### config.mk
export PLATFORM = asap7
export DESIGN_NAME = dl11_ctl
export DESIGN_NICKNAME = d
export VERILOG_FILES = /design/src/rtl/dl11_ctl.sv
export SDC_FILE = /design/constraint.sdc
export NUM_CORES = 1
export LEC_CHECK = 0
export BUFFER_PORTS_ARGS = -buffer_cell BUFx2_ASAP7_75t_R
export CAP_MARGIN = 20
export CORE_ASPECT_RATIO = 1.1
export CORE_MARGIN = 0.5
export CORE_UTILIZATION = 45
export CORNER = BC
export DETAILED_ROUTE_END_ITERATION = 8
export PLACE_DENSITY = 0.7
export SKIP_CTS_REPAIR_TIMING = 1
export SLEW_MARGIN = 20
export SYNTH_ARGS = -nofsm -noshare
export SYNTH_HDL_FRONTEND = slang
export SYNTH_SLANG_ARGS = --single-unit
### constraint.sdc
# times in ps, capacitances in fF
create_clock -name clk -period 440 [get_ports clk]
set_input_delay 22 -clock clk [delete_from_list [all_inputs] [get_ports clk]]
set_output_delay 22 -clock clk [all_outputs]
set_load 0.5 [all_outputs]
### src/rtl/dl11_ctl.sv
// DL11 serial line controller: bus registers, baud generation
// and request/acknowledge sequencing toward an external UART.
module dl11_ctl #(
    parameter int CLK_DIV = 13
) (
    input  logic        clk,
    input  logic        reset_n,
    input  logic [1:0]  bus_addr,
    input  logic        bus_rd,
    input  logic        bus_wr,
    input  logic [15:0] bus_wdata,
    output logic [15:0] bus_rdata,
    output logic        bus_ack,
    output logic        rxclk,
    output logic        txclk,
    output logic        ld_tx_req,
    input  logic        ld_tx_ack,
    output logic [7:0]  tx_data,
    output logic        tx_enable,
    input  logic        tx_empty,
    output logic        uld_rx_req,
    input  logic        uld_rx_ack,
    input  logic [7:0]  rx_data,
    output logic        rx_enable,
    input  logic        rx_empty,
    output logic        rx_int,
    output logic        tx_int
);

    localparam int CW = (CLK_DIV > 1) ? $clog2(CLK_DIV) : 1;
    localparam logic [CW-1:0] DIV_TC = CW'(CLK_DIV - 1);
    // Empty flags come out of reset as "empty" so RX stays idle.
    localparam logic [3:0] SYNC_RST = 4'b0011;

    typedef enum logic [1:0] {T_IDLE, T_REQ, T_REL, T_DRAIN} tx_state_t;
    typedef enum logic [1:0] {R_IDLE, R_REQ, R_REL} rx_state_t;

    tx_state_t   tx_state;
    rx_state_t   rx_state;
    logic [CW-1:0] div_cnt;
    logic [2:0]  tx_cnt;
    logic [3:0]  sync_a;
    logic [3:0]  sync_b;
    logic        ld_tx_ack_s;
    logic        uld_rx_ack_s;
    logic        tx_empty_s;
    logic        rx_empty_s;
    logic        rie;
    logic        rena;
    logic        tie;
    logic        tena;
    logic        ready;
    logic        done;
    logic [7:0]  rbuf;
    logic [15:0] rd_mux;
    logic        rd_rbuf;
    logic        wr_rcsr;
    logic        wr_xcsr;
    logic        wr_xbuf;
    logic        unused_wdata;

    assign ld_tx_ack_s  = sync_b[3];
    assign uld_rx_ack_s = sync_b[2];
    assign tx_empty_s   = sync_b[1];
    assign rx_empty_s   = sync_b[0];

    assign rd_rbuf = bus_rd && (bus_addr == 2'd1);
    assign wr_rcsr = bus_wr && (bus_addr == 2'd0);
    assign wr_xcsr = bus_wr && (bus_addr == 2'd2);
    assign wr_xbuf = bus_wr && (bus_addr == 2'd3) && ready;

    assign rx_enable = rena;
    assign tx_enable = tena;

    assign unused_wdata = ^{bus_wdata[15:8], bus_wdata[5:1]};

    // Baud generator: rxclk toggles at terminal count, txclk every 8th rxclk rise.
    always_ff @(posedge clk or negedge reset_n) begin
        if (!reset_n) begin
            div_cnt <= '0;
            rxclk   <= 1'b0;
            tx_cnt  <= 3'd0;
            txclk   <= 1'b0;
        end else if (div_cnt == DIV_TC) begin
            div_cnt <= '0;
            rxclk   <= ~rxclk;
            if (!rxclk) begin
                tx_cnt <= tx_cnt + 3'd1;
                if (tx_cnt == 3'd7) begin
                    txclk <= ~txclk;
                end
            end
        end else begin
            div_cnt <= div_cnt + CW'(1);
        end
    end

    // Two-flop synchronizers for the UART handshake and status inputs.
    always_ff @(posedge clk or negedge reset_n) begin
        if (!reset_n) begin
            sync_a <= SYNC_RST;
            sync_b <= SYNC_RST;
        end else begin
            sync_a <= {ld_tx_ack, uld_rx_ack, tx_empty, rx_empty};
            sync_b <= sync_a;
        end
    end

    // Register read multiplexer.
    always_comb begin
        rd_mux = '0;
        unique case (bus_addr)
            2'd0:    rd_mux = {8'b0, done, rie, 5'b0, rena};
            2'd1:    rd_mux = {8'b0, rbuf};
            2'd2:    rd_mux = {8'b0, ready, tie, 5'b0, tena};
            default: rd_mux = '0;
        endcase
    end

    // Bus response: one-cycle ack, data only alongside the ack.
    always_ff @(posedge clk or negedge reset_n) begin
        if (!reset_n) begin
            bus_ack   <= 1'b0;
            bus_rdata <= '0;
        end else begin
            bus_ack   <= bus_rd | bus_wr;
            bus_rdata <= bus_rd ? rd_mux : 16'h0000;
        end
    end

    // Writable control bits of RCSR and XCSR.
    always_ff @(posedge clk or negedge reset_n) begin
        if (!reset_n) begin
            rie  <= 1'b0;
            rena <= 1'b1;
            tie  <= 1'b0;
            tena <= 1'b1;
        end else begin
            if (wr_rcsr) begin
                rie  <= bus_wdata[6];
                rena <= bus_wdata[0];
            end
            if (wr_xcsr) begin
                tie  <= bus_wdata[6];
                tena <= bus_wdata[0];
            end
        end
    end

    // TX FSM: load handshake, then wait for the UART to drain.
    always_ff @(posedge clk or negedge reset_n) begin
        if (!reset_n) begin
            tx_state  <= T_IDLE;
            ld_tx_req <= 1'b0;
            tx_data   <= 8'h00;
            ready     <= 1'b1;
        end else begin
            unique case (tx_state)
                T_IDLE: begin
                    if (wr_xbuf) begin
                        tx_data   <= bus_wdata[7:0];
                        ready     <= 1'b0;
                        ld_tx_req <= 1'b1;
                        tx_state  <= T_REQ;
                    end
                end
                T_REQ: begin
                    if (ld_tx_ack_s) begin
                        ld_tx_req <= 1'b0;
                        tx_state  <= T_REL;
                    end
                end
                T_REL: begin
                    if (!ld_tx_ack_s) begin
                        tx_state <= T_DRAIN;
                    end
                end
                T_DRAIN: begin
                    if (tx_empty_s) begin
                        ready    <= 1'b1;
                        tx_state <= T_IDLE;
                    end
                end
                default: tx_state <= T_IDLE;
            endcase
        end
    end

    // RX FSM: unload one character when RBUF is free; capture beats read.
    always_ff @(posedge clk or negedge reset_n) begin
        if (!reset_n) begin
            rx_state   <= R_IDLE;
            uld_rx_req <= 1'b0;
            rbuf       <= 8'h00;
            done       <= 1'b0;
        end else begin
            if (rd_rbuf) begin
                done <= 1'b0;
            end
            unique case (rx_state)
                R_IDLE: begin
                    if (!rx_empty_s && !done) begin
                        uld_rx_req <= 1'b1;
                        rx_state   <= R_REQ;
                    end
                end
                R_REQ: begin
                    if (uld_rx_ack_s) begin
                        uld_rx_req <= 1'b0;
                        rx_state   <= R_REL;
                    end
                end
                R_REL: begin
                    if (!uld_rx_ack_s) begin
                        rbuf     <= rx_data;
                        done     <= 1'b1;
                        rx_state <= R_IDLE;
                    end
                end
                default: rx_state <= R_IDLE;
            endcase
        end
    end

    // Registered level interrupts.
    always_ff @(posedge clk or negedge reset_n) begin
        if (!reset_n) begin
            rx_int <= 1'b0;
            tx_int <= 1'b0;
        end else begin
            rx_int <= rie & done;
            tx_int <= tie & ready;
        end
    end

endmodule
==> results of run 1 <==
worst paths after layout:
check	to	depth (start not counted)	from
max	tx_data[6]	3	tx_state[1]
min	bus_rdata[7]	3	bus_rd
max reg2reg	tx_data[6]	3	tx_state[1]
min reg2reg	sync_b[3]	1	sync_a[3]
max in group asynchronous	sync_a[0]	1	reset_n
min in group asynchronous	tx_data[4]	1	reset_n
through the flow:
step	worst slack, ps	std cells
floorplan	279.9	291
global placement	256.4	394
detailed placement	255.7	394
CTS	249.4	402
global route	242.0	441
finish	248.2	441
flip-flops by register name, summed over array words and instances (netlist names), 3 cells and up:
register / cells
tx_cnt: 3
sync_a: 4
bus_rdata: 8
sync_b: 4
tx_data: 8
rbuf: 8
div_cnt: 4
area by class of cell:
cell class                      instances  area (um2)
Inverter                               47       2.056
Fill cell                             418       31.04
Tie cell                               64       2.799
Multi-Input combinational cell        109       10.73
Clock buffer                            8       1.006
Timing Repair Buffer                   89       6.488
Tap cell                               68       1.983
Sequential cell                        56       21.23
worst min-delay path, delay by kind of cell:
| family | cells | cell delay, ps |
|---|---|---|
| AO/OA/AOI/OAI | 1 | 13 |
| buffers and inverters | 2 | 26 |
cell usage in the layout, fill, tap and decap left out, types with 3 or more instances in the layout:
cell type,n
AO21x1,16
NAND2x1,6
NOR2x1,29
XNOR2x2,4
OA21x2,10
AND4x1,3
TIELOx1,8
AO21x2,7
BUFx2,94
AND2x2,5
INVx1,47
DFFASRHQNx1,56
AOI21x1,3
TIEHIx1,56
AND3x1,8
OR3x1,6
cells by family after synthesis:
| kind of cell | share of synthesized area (%) |
|---|---|
| other cells | 0.2462 |
| xor+xnor | 2.708 |
| flops | 59.75 |
| compound gates | 12.76 |
| simple gates | 14.73 |
| buf+inv | 9.807 |
per-layer routing:
| layer | vias to the layer above | part of all wire (%) |
|---|---|---|
| M4 | 37 | 9.0 |
| M6 | 0 | 0 |
| M3 | 116 | 53 |
| M7 | - | 0 |
| M5 | 0 | 4.0 |
| M2 | 1207 | 34 |
| M1 | 917 | - |
power by group through the flow:
stage	clock network (mW)	registers (mW)	logic, mW
floorplan	0	0.270	0.131
global placement	0	0.275	0.166
detailed placement	0	0.275	0.169
CTS	0.117	0.270	0.170
global route	0.121	0.273	0.187
finish	0.115	0.270	0.177
==> impl_metrics.csv, run 1 <==
group,metric,value,unit
synth,synth_seq_cells,56,
sta,setup_viol,0,
sta,slew_viol_final,0,
synth,syn_area,35.53,um2
power_and_ir_drop,power,0.5614,mW
sta,timing.fmax,5212,MHz
power_and_ir_drop,p_int,0.3931,mW
critical_path,r2r_slack,248,ps
floorplan,fp.dieW,9.472,um
floorplan,coreArea,77.33,um2
critical_path,slowest_stage,"AND3x1",
global_routing,m4_usage,1.448,%
power_and_ir_drop,p_leak,19.73,nW
hold_path,hp-class,"primary input to flop",
power_and_ir_drop,ir_worst_vdd,2.285,mV
power_and_ir_drop,swShare,29.98,%
global_routing,overflow,0,
power_and_ir_drop,power_frac_comb,31.5,%
synth,synthTopCellsByCount,"DFFASRHQNx1, INVx1, NOR2x1",
sta,maxSlewHeadroom,43.69,%
synth,avgSynthCellArea,0.1552,um2
detailed_routing,routed_wl,521,um
sta,min_period,191.8,ps
clocking,clk_latency,43,ps
detailed_routing,drtPass1Iterations,3,
detailed_routing,drt_iter0_drc,48,
critical_path,start_kind,"flop",
critical_path,critPathBufInv,0,
sta,worstMarginPinSlew,180.2,ps
detailed_routing,ant_nets,0,
sta,rsz0062_at_grt,"false",
synth,yosys_warnings,1,
critical_path,crit_family,"simple AND/OR/NAND/NOR gates",
global_routing,grt_pass1_wl,838,um
clocking,cts_sinks,56,
sta,post-route-period-util,43.60,%
floorplan,ios,67,
synth,syn_inst,229,
place,placed_area,42.44,um2
critical_path,end_kind,"flop",
place,io_buffers,50,
critical_path,path_class,"flop to flop",
sta,clock_skew,4.382,ps
synth,ys.flop_type,"DFFASRHQNx1",
finish,area_growth,30.28,%
finish,nets,406,
synth,synth_top_area_share,59.75,%
critical_path,crit_chain,"AND4x2, AND3x1, OA21x2",
power_and_ir_drop,clkPwrFrac,20.4,%
power_and_ir_drop,powerDensity,12130,nW/um2
global_routing,grt_use_m2,14.44,%
critical_path,cp.arrival,222,ps
place,gp_congestion,0.5290,
critical_path,cp.required,470,ps
clocking,root_buffer,"BUFx2",
global_routing,grt_max_degree,57,
floorplan,initial_core_util,45.95,%
synth,yosysMostFrequentCell,"DFFASRHQNx1",
global_routing,grtUsagem3,13.73,%
synth,yosysTopAreaCell,"DFFASRHQNx1",
global_routing,grt_usage,6.617,%
detailed_routing,wl_m2,176,um
clocking,cts_buffers,5,
sta,hold_viol,0,
detailed_routing,m3_length,275,um
detailed_routing,wl_m4,47,um
power_and_ir_drop,seqPwrFrac,48.0,%
clocking,clkTransAtPathRegs,36,ps
detailed_routing,drc,0,
flow_run,cap_violations,0,
synth,async_flop_share,100.0,%
power_and_ir_drop,p_sw,0.1683,mW
finish,final_core_util,59.86,%
sta,holdWs,2.273,ps
outcome,status,"complete, no violations",
finish,drive_above_1_share,34.85,%
floorplan,die_area,97.74,um2
critical_path,critPathMaxFanout,17,
floorplan,fp.dieH,10.32,um
synth,seq_area_frac_synth,59.75,%
detailed_routing,drt-wirelength-per-cell,1.181,um
critical_path,cp_slowest_stage_delay,61,ps
place,hpwl,372.7,um
clocking,cts_tree,"built",
clocking,cts_max_path_buffers,2,
detailed_routing,vias,2277,
global_routing,grt_pass1_vias,2040,
synth,ys_top_cells_by_area,"DFFASRHQNx1, NOR2x1, INVx1",
detailed_routing,via_per_inst,5.163,
synth,synth.distinct_cells,26,
clocking,htree_levels,2,
global_routing,grt.busiest_layer,"M2",
floorplan,num_rows,34,
finish,final_cell_area,46.29,um2
finish,diodes,0,
sta,tns,0,ps
Power figures use the tool's default switching activity.
==> inputs of run 2 (changes only) <==
--- a/config.mk
+++ b/config.mk
@@ -12,7 +12,7 @@
 export CORE_UTILIZATION = 45
 export CORNER = BC
 export DETAILED_ROUTE_END_ITERATION = 8
-export PLACE_DENSITY = 0.7
+export PLACE_DENSITY = 0.72
 export SKIP_CTS_REPAIR_TIMING = 1
 export SLEW_MARGIN = 20
 export SYNTH_ARGS = -nofsm -noshare
==> constraint.sdc (replaced) <==
# times in ps, capacitances in fF
create_clock -name clk -period 160 [get_ports clk]
set_input_delay 8 -clock clk [delete_from_list [all_inputs] [get_ports clk]]
set_output_delay 8 -clock clk [all_outputs]
set_load 0.5 [all_outputs]
==> impl_metrics.csv, run 2 (synthesis gave the netlist of run 1 again) <==
group,metric,value,unit
outcome,status,"complete, no violations",
finish,layout_commonest_cell,"BUFx2",
clocking,root_buffer,"BUFx2",
floorplan,initial_core_util,45.95,%
place,io_buffers,50,
finish,final_core_util,64.82,%
finish,seq_area,21.23,um2
clocking,cts_max_path_buffers,2,
power_and_ir_drop,powerDensity,30460,nW/um2
detailed_routing,ant_nets,0,
sta,hold_viol,0,
critical_path,end_kind,"flop",
global_routing,grt_usage,6.893,%
sta,slew_viol_final,0,
detailed_routing,drt-wirelength-per-cell,1.172,um
clocking,clk_latency,43,ps
flow_run,cap_violations,0,
critical_path,cp_slowest_stage_delay,48,ps
place,placed_area,43.80,um2
critical_path,path_class,"flop to flop",
finish,diodes,0,
clocking,htree_levels,2,
critical_path,cp.required,192,ps
finish,reg_top3,"bus_rdata (8), rbuf (8), tx_data (8)",
detailed_routing,vias,2527,
detailed_routing,drt_iter0_drc,39,
finish,drive_above_1_share,43.19,%
detailed_routing,via_per_inst,5.115,
power_and_ir_drop,power,1.527,mW
finish,nets,459,
place,hpwl,393.5,um
finish,final_cell_mix,"BUFx2, DFFASRHQNx1, TIEHIx1",
sta,clock_skew,3.950,ps
detailed_routing,routed_wl,579,um
critical_path,slowest_stage,"DFFASRHQNx1",
clocking,cts_buffers,5,
detailed_routing,drtPass1Iterations,2,
sta,maxSlewHeadroom,83.80,%
sta,post-route-period-util,97.56,%
floorplan,fp.dieW,9.472,um
global_routing,grt_pass1_vias,2116,
critical_path,start_kind,"flop",
clocking,cts_tree,"built",
finish,final_cell_area,50.13,um2
floorplan,ios,67,
global_routing,grt_max_degree,26,
finish,nFillCells,434,
critical_path,cp.arrival,188,ps
sta,setup_viol,0,
global_routing,grt_pass1_wl,876,um
critical_path,crit_chain,"AND4x2, AND3x1, BUFx6f, AO21x2",
clocking,cts_sinks,56,
finish,multi_input_area,10.75,um2
finish,area_growth,41.08,%
sta,timing.fmax,6406,MHz
floorplan,die_area,97.74,um2
floorplan,num_rows,34,
place,gp_congestion,0.5397,
clocking,clkTransAtPathRegs,37,ps
floorplan,fp.dieH,10.32,um
hold_path,hp-class,"primary input to flop",
sta,min_period,156.1,ps
sta,worstMarginPinSlew,51.84,ps
power_and_ir_drop,ir_worst_vdd,7.768,mV
power_and_ir_drop,p_leak,22.56,nW
critical_path,critPathMaxFanout,16,
detailed_routing,drc,0,
global_routing,overflow,0,
floorplan,coreArea,77.33,um2
==> run 2: per-stage QoR <==
step           instances  setup WS [ps]  hold WS [ps]  setup TNS [ps]
2_1_floorplan        291          2.966        -17.79               0
3_3_place_gp         408          10.92         9.015               0
3_5_place_dp         408          10.22         9.089               0
4_1_cts              416          5.569        -40.73               0
5_1_grt              494        -0.3103         1.552         -0.5597
6_report             494          3.899         3.136               0
==> run 2: metal layers <==
metal  wire (um)  share of wire, %  up-vias  global-route usage, %
M3           321                55      128                  14.14
M7             0                 0        -                      0
M6             0                 0        0                      0
M4            46               7.9       39                  2.087
M1             -                 -     1023                      -
M2           190                33     1337                  14.56
M5            20               3.5        0                  3.065
==> run 2: critical path, delay by kind of cell (launching register included) <==
kind,cells,cell delay (ps)
buffers and inverters,1,20
DFF,1,48
and+or+nand+nor,2,54
AOI/OAI and AO/OA,1,19
==> run 2: worst paths after layout <==
kind,from,end,slack [ps],depth (start not counted)
worst min register to register,sync_a[2],sync_b[2],29,1
worst max-delay path,tx_state[1],tx_data[1],4,4
worst max register to register,tx_state[1],tx_data[1],4,4
max in group asynchronous,reset_n,sync_b[1],113,5
min in group asynchronous,reset_n,div_cnt[2],8,5
worst min-delay path,bus_wdata[0],tx_data[0],3,4
==> run 2: layout make-up <==
cell class              count  area share [%]
flip-flops and latches     56           42.35
multi-input cells         109           21.44
repair buffers            142           21.32
tie cells                  64           5.585
inverters                  47           4.101
well taps                  68           3.956
clock buffers               6          0.8726
clock inverters             2          0.3781
==> run 2: where the power goes <==
part / switching [mW] / total [mW] / leakage (nW) / internal (mW)
registers: 0.100 / 0.730 / 6.42 / 0.630
logic: 0.220 / 0.567 / 15.7 / 0.346
clock network: 0.169 / 0.230 / 0.408 / 0.0615
==> inputs of run 3 (changes only) <==
--- a/config.mk
+++ b/config.mk
@@ -8,7 +8,6 @@
 export BUFFER_PORTS_ARGS = -buffer_cell BUFx2_ASAP7_75t_R
 export CAP_MARGIN = 20
 export CORE_ASPECT_RATIO = 1.1
-export CORE_MARGIN = 0.5
 export CORE_UTILIZATION = 45
 export CORNER = BC
 export DETAILED_ROUTE_END_ITERATION = 8
==> impl_metrics.csv, run 3 (synthesis gave the netlist of run 1 again) <==
group,metric,value,unit
outcome,status,"complete, no violations",
sta,maxSlewHeadroom,77.38,%
detailed_routing,drc,0,
critical_path,crit_chain,"AND4x2, AND3x1, BUFx6f, AO21x2",
place,hpwl,413,um
finish,nFillCells,428,
finish,layout_commonest_cell,"BUFx2",
clocking,cts_sinks,56,
sta,post-route-period-util,98.07,%
critical_path,critPathBufInv,1,
detailed_routing,drtPass1Iterations,3,
sta,min_period,156.9,ps
sta,setup_viol,0,
hold_path,hp-class,"primary input to flop",
global_routing,grt_pass1_vias,2072,
finish,drive_above_1_share,43.33,%
critical_path,slowest_stage,"DFFASRHQNx1",
detailed_routing,routed_wl,609,um
power_and_ir_drop,p_int,1.029,mW
detailed_routing,vias,2526,
critical_path,critPathMaxFanout,16,
clocking,htree_levels,2,
critical_path,crit_family,"simple AND/OR/NAND/NOR gates",
sta,worstMarginPinSlew,72.39,ps
critical_path,cp.arrival,188,ps
finish,final_cell_mix,"BUFx2, DFFASRHQNx1, TIEHIx1",
finish,final_core_util,64.89,%
clocking,cts_max_path_buffers,2,
sta,hold_viol,0,
place,io_buffers,50,
clocking,root_buffer,"BUFx2",
detailed_routing,via_per_inst,5.103,
global_routing,grt_pass1_wl,856,um
sta,slew_viol_final,0,
global_routing,overflow,0,
finish,nets,460,
detailed_routing,drt_iter0_drc,27,
power_and_ir_drop,seqPwrFrac,48.2,%
sta,timing.fmax,6373,MHz
power_and_ir_drop,power_frac_comb,36.7,%
finish,area_growth,41.24,%
sta,holdWs,3.648,ps
power_and_ir_drop,clkPwrFrac,15.1,%
clocking,clk_latency,43,ps
power_and_ir_drop,p_leak,22.57,nW
floorplan,initial_core_util,45.95,%
clocking,clkTransAtPathRegs,36,ps
finish,reg_top3,"bus_rdata (8), rbuf (8), tx_data (8)",
critical_path,cp.required,191,ps
place,gp_congestion,0.5615,
sta,rsz0062_at_grt,"false",
power_and_ir_drop,swShare,32.19,%
detailed_routing,ant_nets,0,
power_and_ir_drop,power,1.517,mW
finish,diodes,0,
sta,clock_skew,4.428,ps
power_and_ir_drop,p_sw,0.4884,mW
flow_run,cap_violations,0,
floorplan,coreArea,77.33,um2
floorplan,die_area,118.5,um2
global_routing,grt_max_degree,30,
critical_path,path_class,"flop to flop",
critical_path,cp_slowest_stage_delay,48,ps
clocking,cts_tree,"built",
detailed_routing,drt-wirelength-per-cell,1.230,um
floorplan,fp.dieH,11.32,um
global_routing,grt_usage,5.553,%
floorplan,num_rows,34,
clocking,cts_buffers,5,
critical_path,start_kind,"flop",
critical_path,end_kind,"flop",
floorplan,fp.dieW,10.47,um
floorplan,ios,67,
sta,tns,0,ps
power_and_ir_drop,powerDensity,30230,nW/um2
power_and_ir_drop,ir_worst_vdd,6.877,mV
critical_path,r2r_slack,3,ps
-- run 3: changes by cell type in the layout (fill, tap and decap cells not counted) --
cell   previous run  this run
BUFx2           133       135
BUFx3            13        12
-- run 3: area by class of cell --
cell class	instances	area [um2]	share of cell area [%]
Multi-Input combinational cell	109	10.75	21.41
Inverter	47	2.056	4.096
Tie cell	64	2.799	5.578
Clock buffer	6	0.4374	0.8716
Tap cell	68	1.983	3.951
Sequential cell	56	21.23	42.30
Timing Repair Buffer	143	10.75	21.41
Clock inverter	2	0.1895	0.3777
-- run 3: power by group through the flow --
stage	combinational (mW)	clock [mW]	sequential (mW)
finish	0.557	0.230	0.731
global placement	0.497	0	0.743
floorplan	0.360	0	0.743
CTS	0.505	0.237	0.731
global route	0.587	0.245	0.739
detailed placement	0.503	0	0.744
-- run 3: path summary, 6_finish.rpt --
| check | from | endpoint | depth (start not counted) |
|---|---|---|---|
| max | tx_state[1] | tx_data[4] | 4 |
| min | bus_addr[1] | ld_tx_req | 4 |
| max reg2reg | tx_state[1] | tx_data[4] | 4 |
| min reg2reg | sync_a[0] | sync_b[0] | 1 |
| max in group asynchronous | reset_n | tx_enable | 6 |
| min in group asynchronous | reset_n | sync_b[1] | 5 |
-- run 3: worst reg2reg max path, delay by kind of cell, from the launching register on --
kind                   cells  stage delay (ps)
flip-flops                 1               48
buffers and inverters      1               21
AND/OR/NAND/NOR            2               54
AO/OA/AOI/OAI              1               22
-- run 3: per-stage QoR --
stage	cell area [um2]	instances	setup slack [ps]
final	50.18	495	3.095
after global routing	50.18	495	2.056
after CTS	44.43	416	6.166
after detailed placement	43.80	408	11.26
after global placement	43.80	408	12.47
after floorplan	38.26	291	2.966
-- run 3: layer usage --
layer  up-vias  track usage (%)  wire (um)
M5           0            3.035         34
M2        1335            10.64        203
M1        1025                -          -
M4          40            2.451         55
M6           0                0          0
M3         126            11.31        315
M7           -                0          0
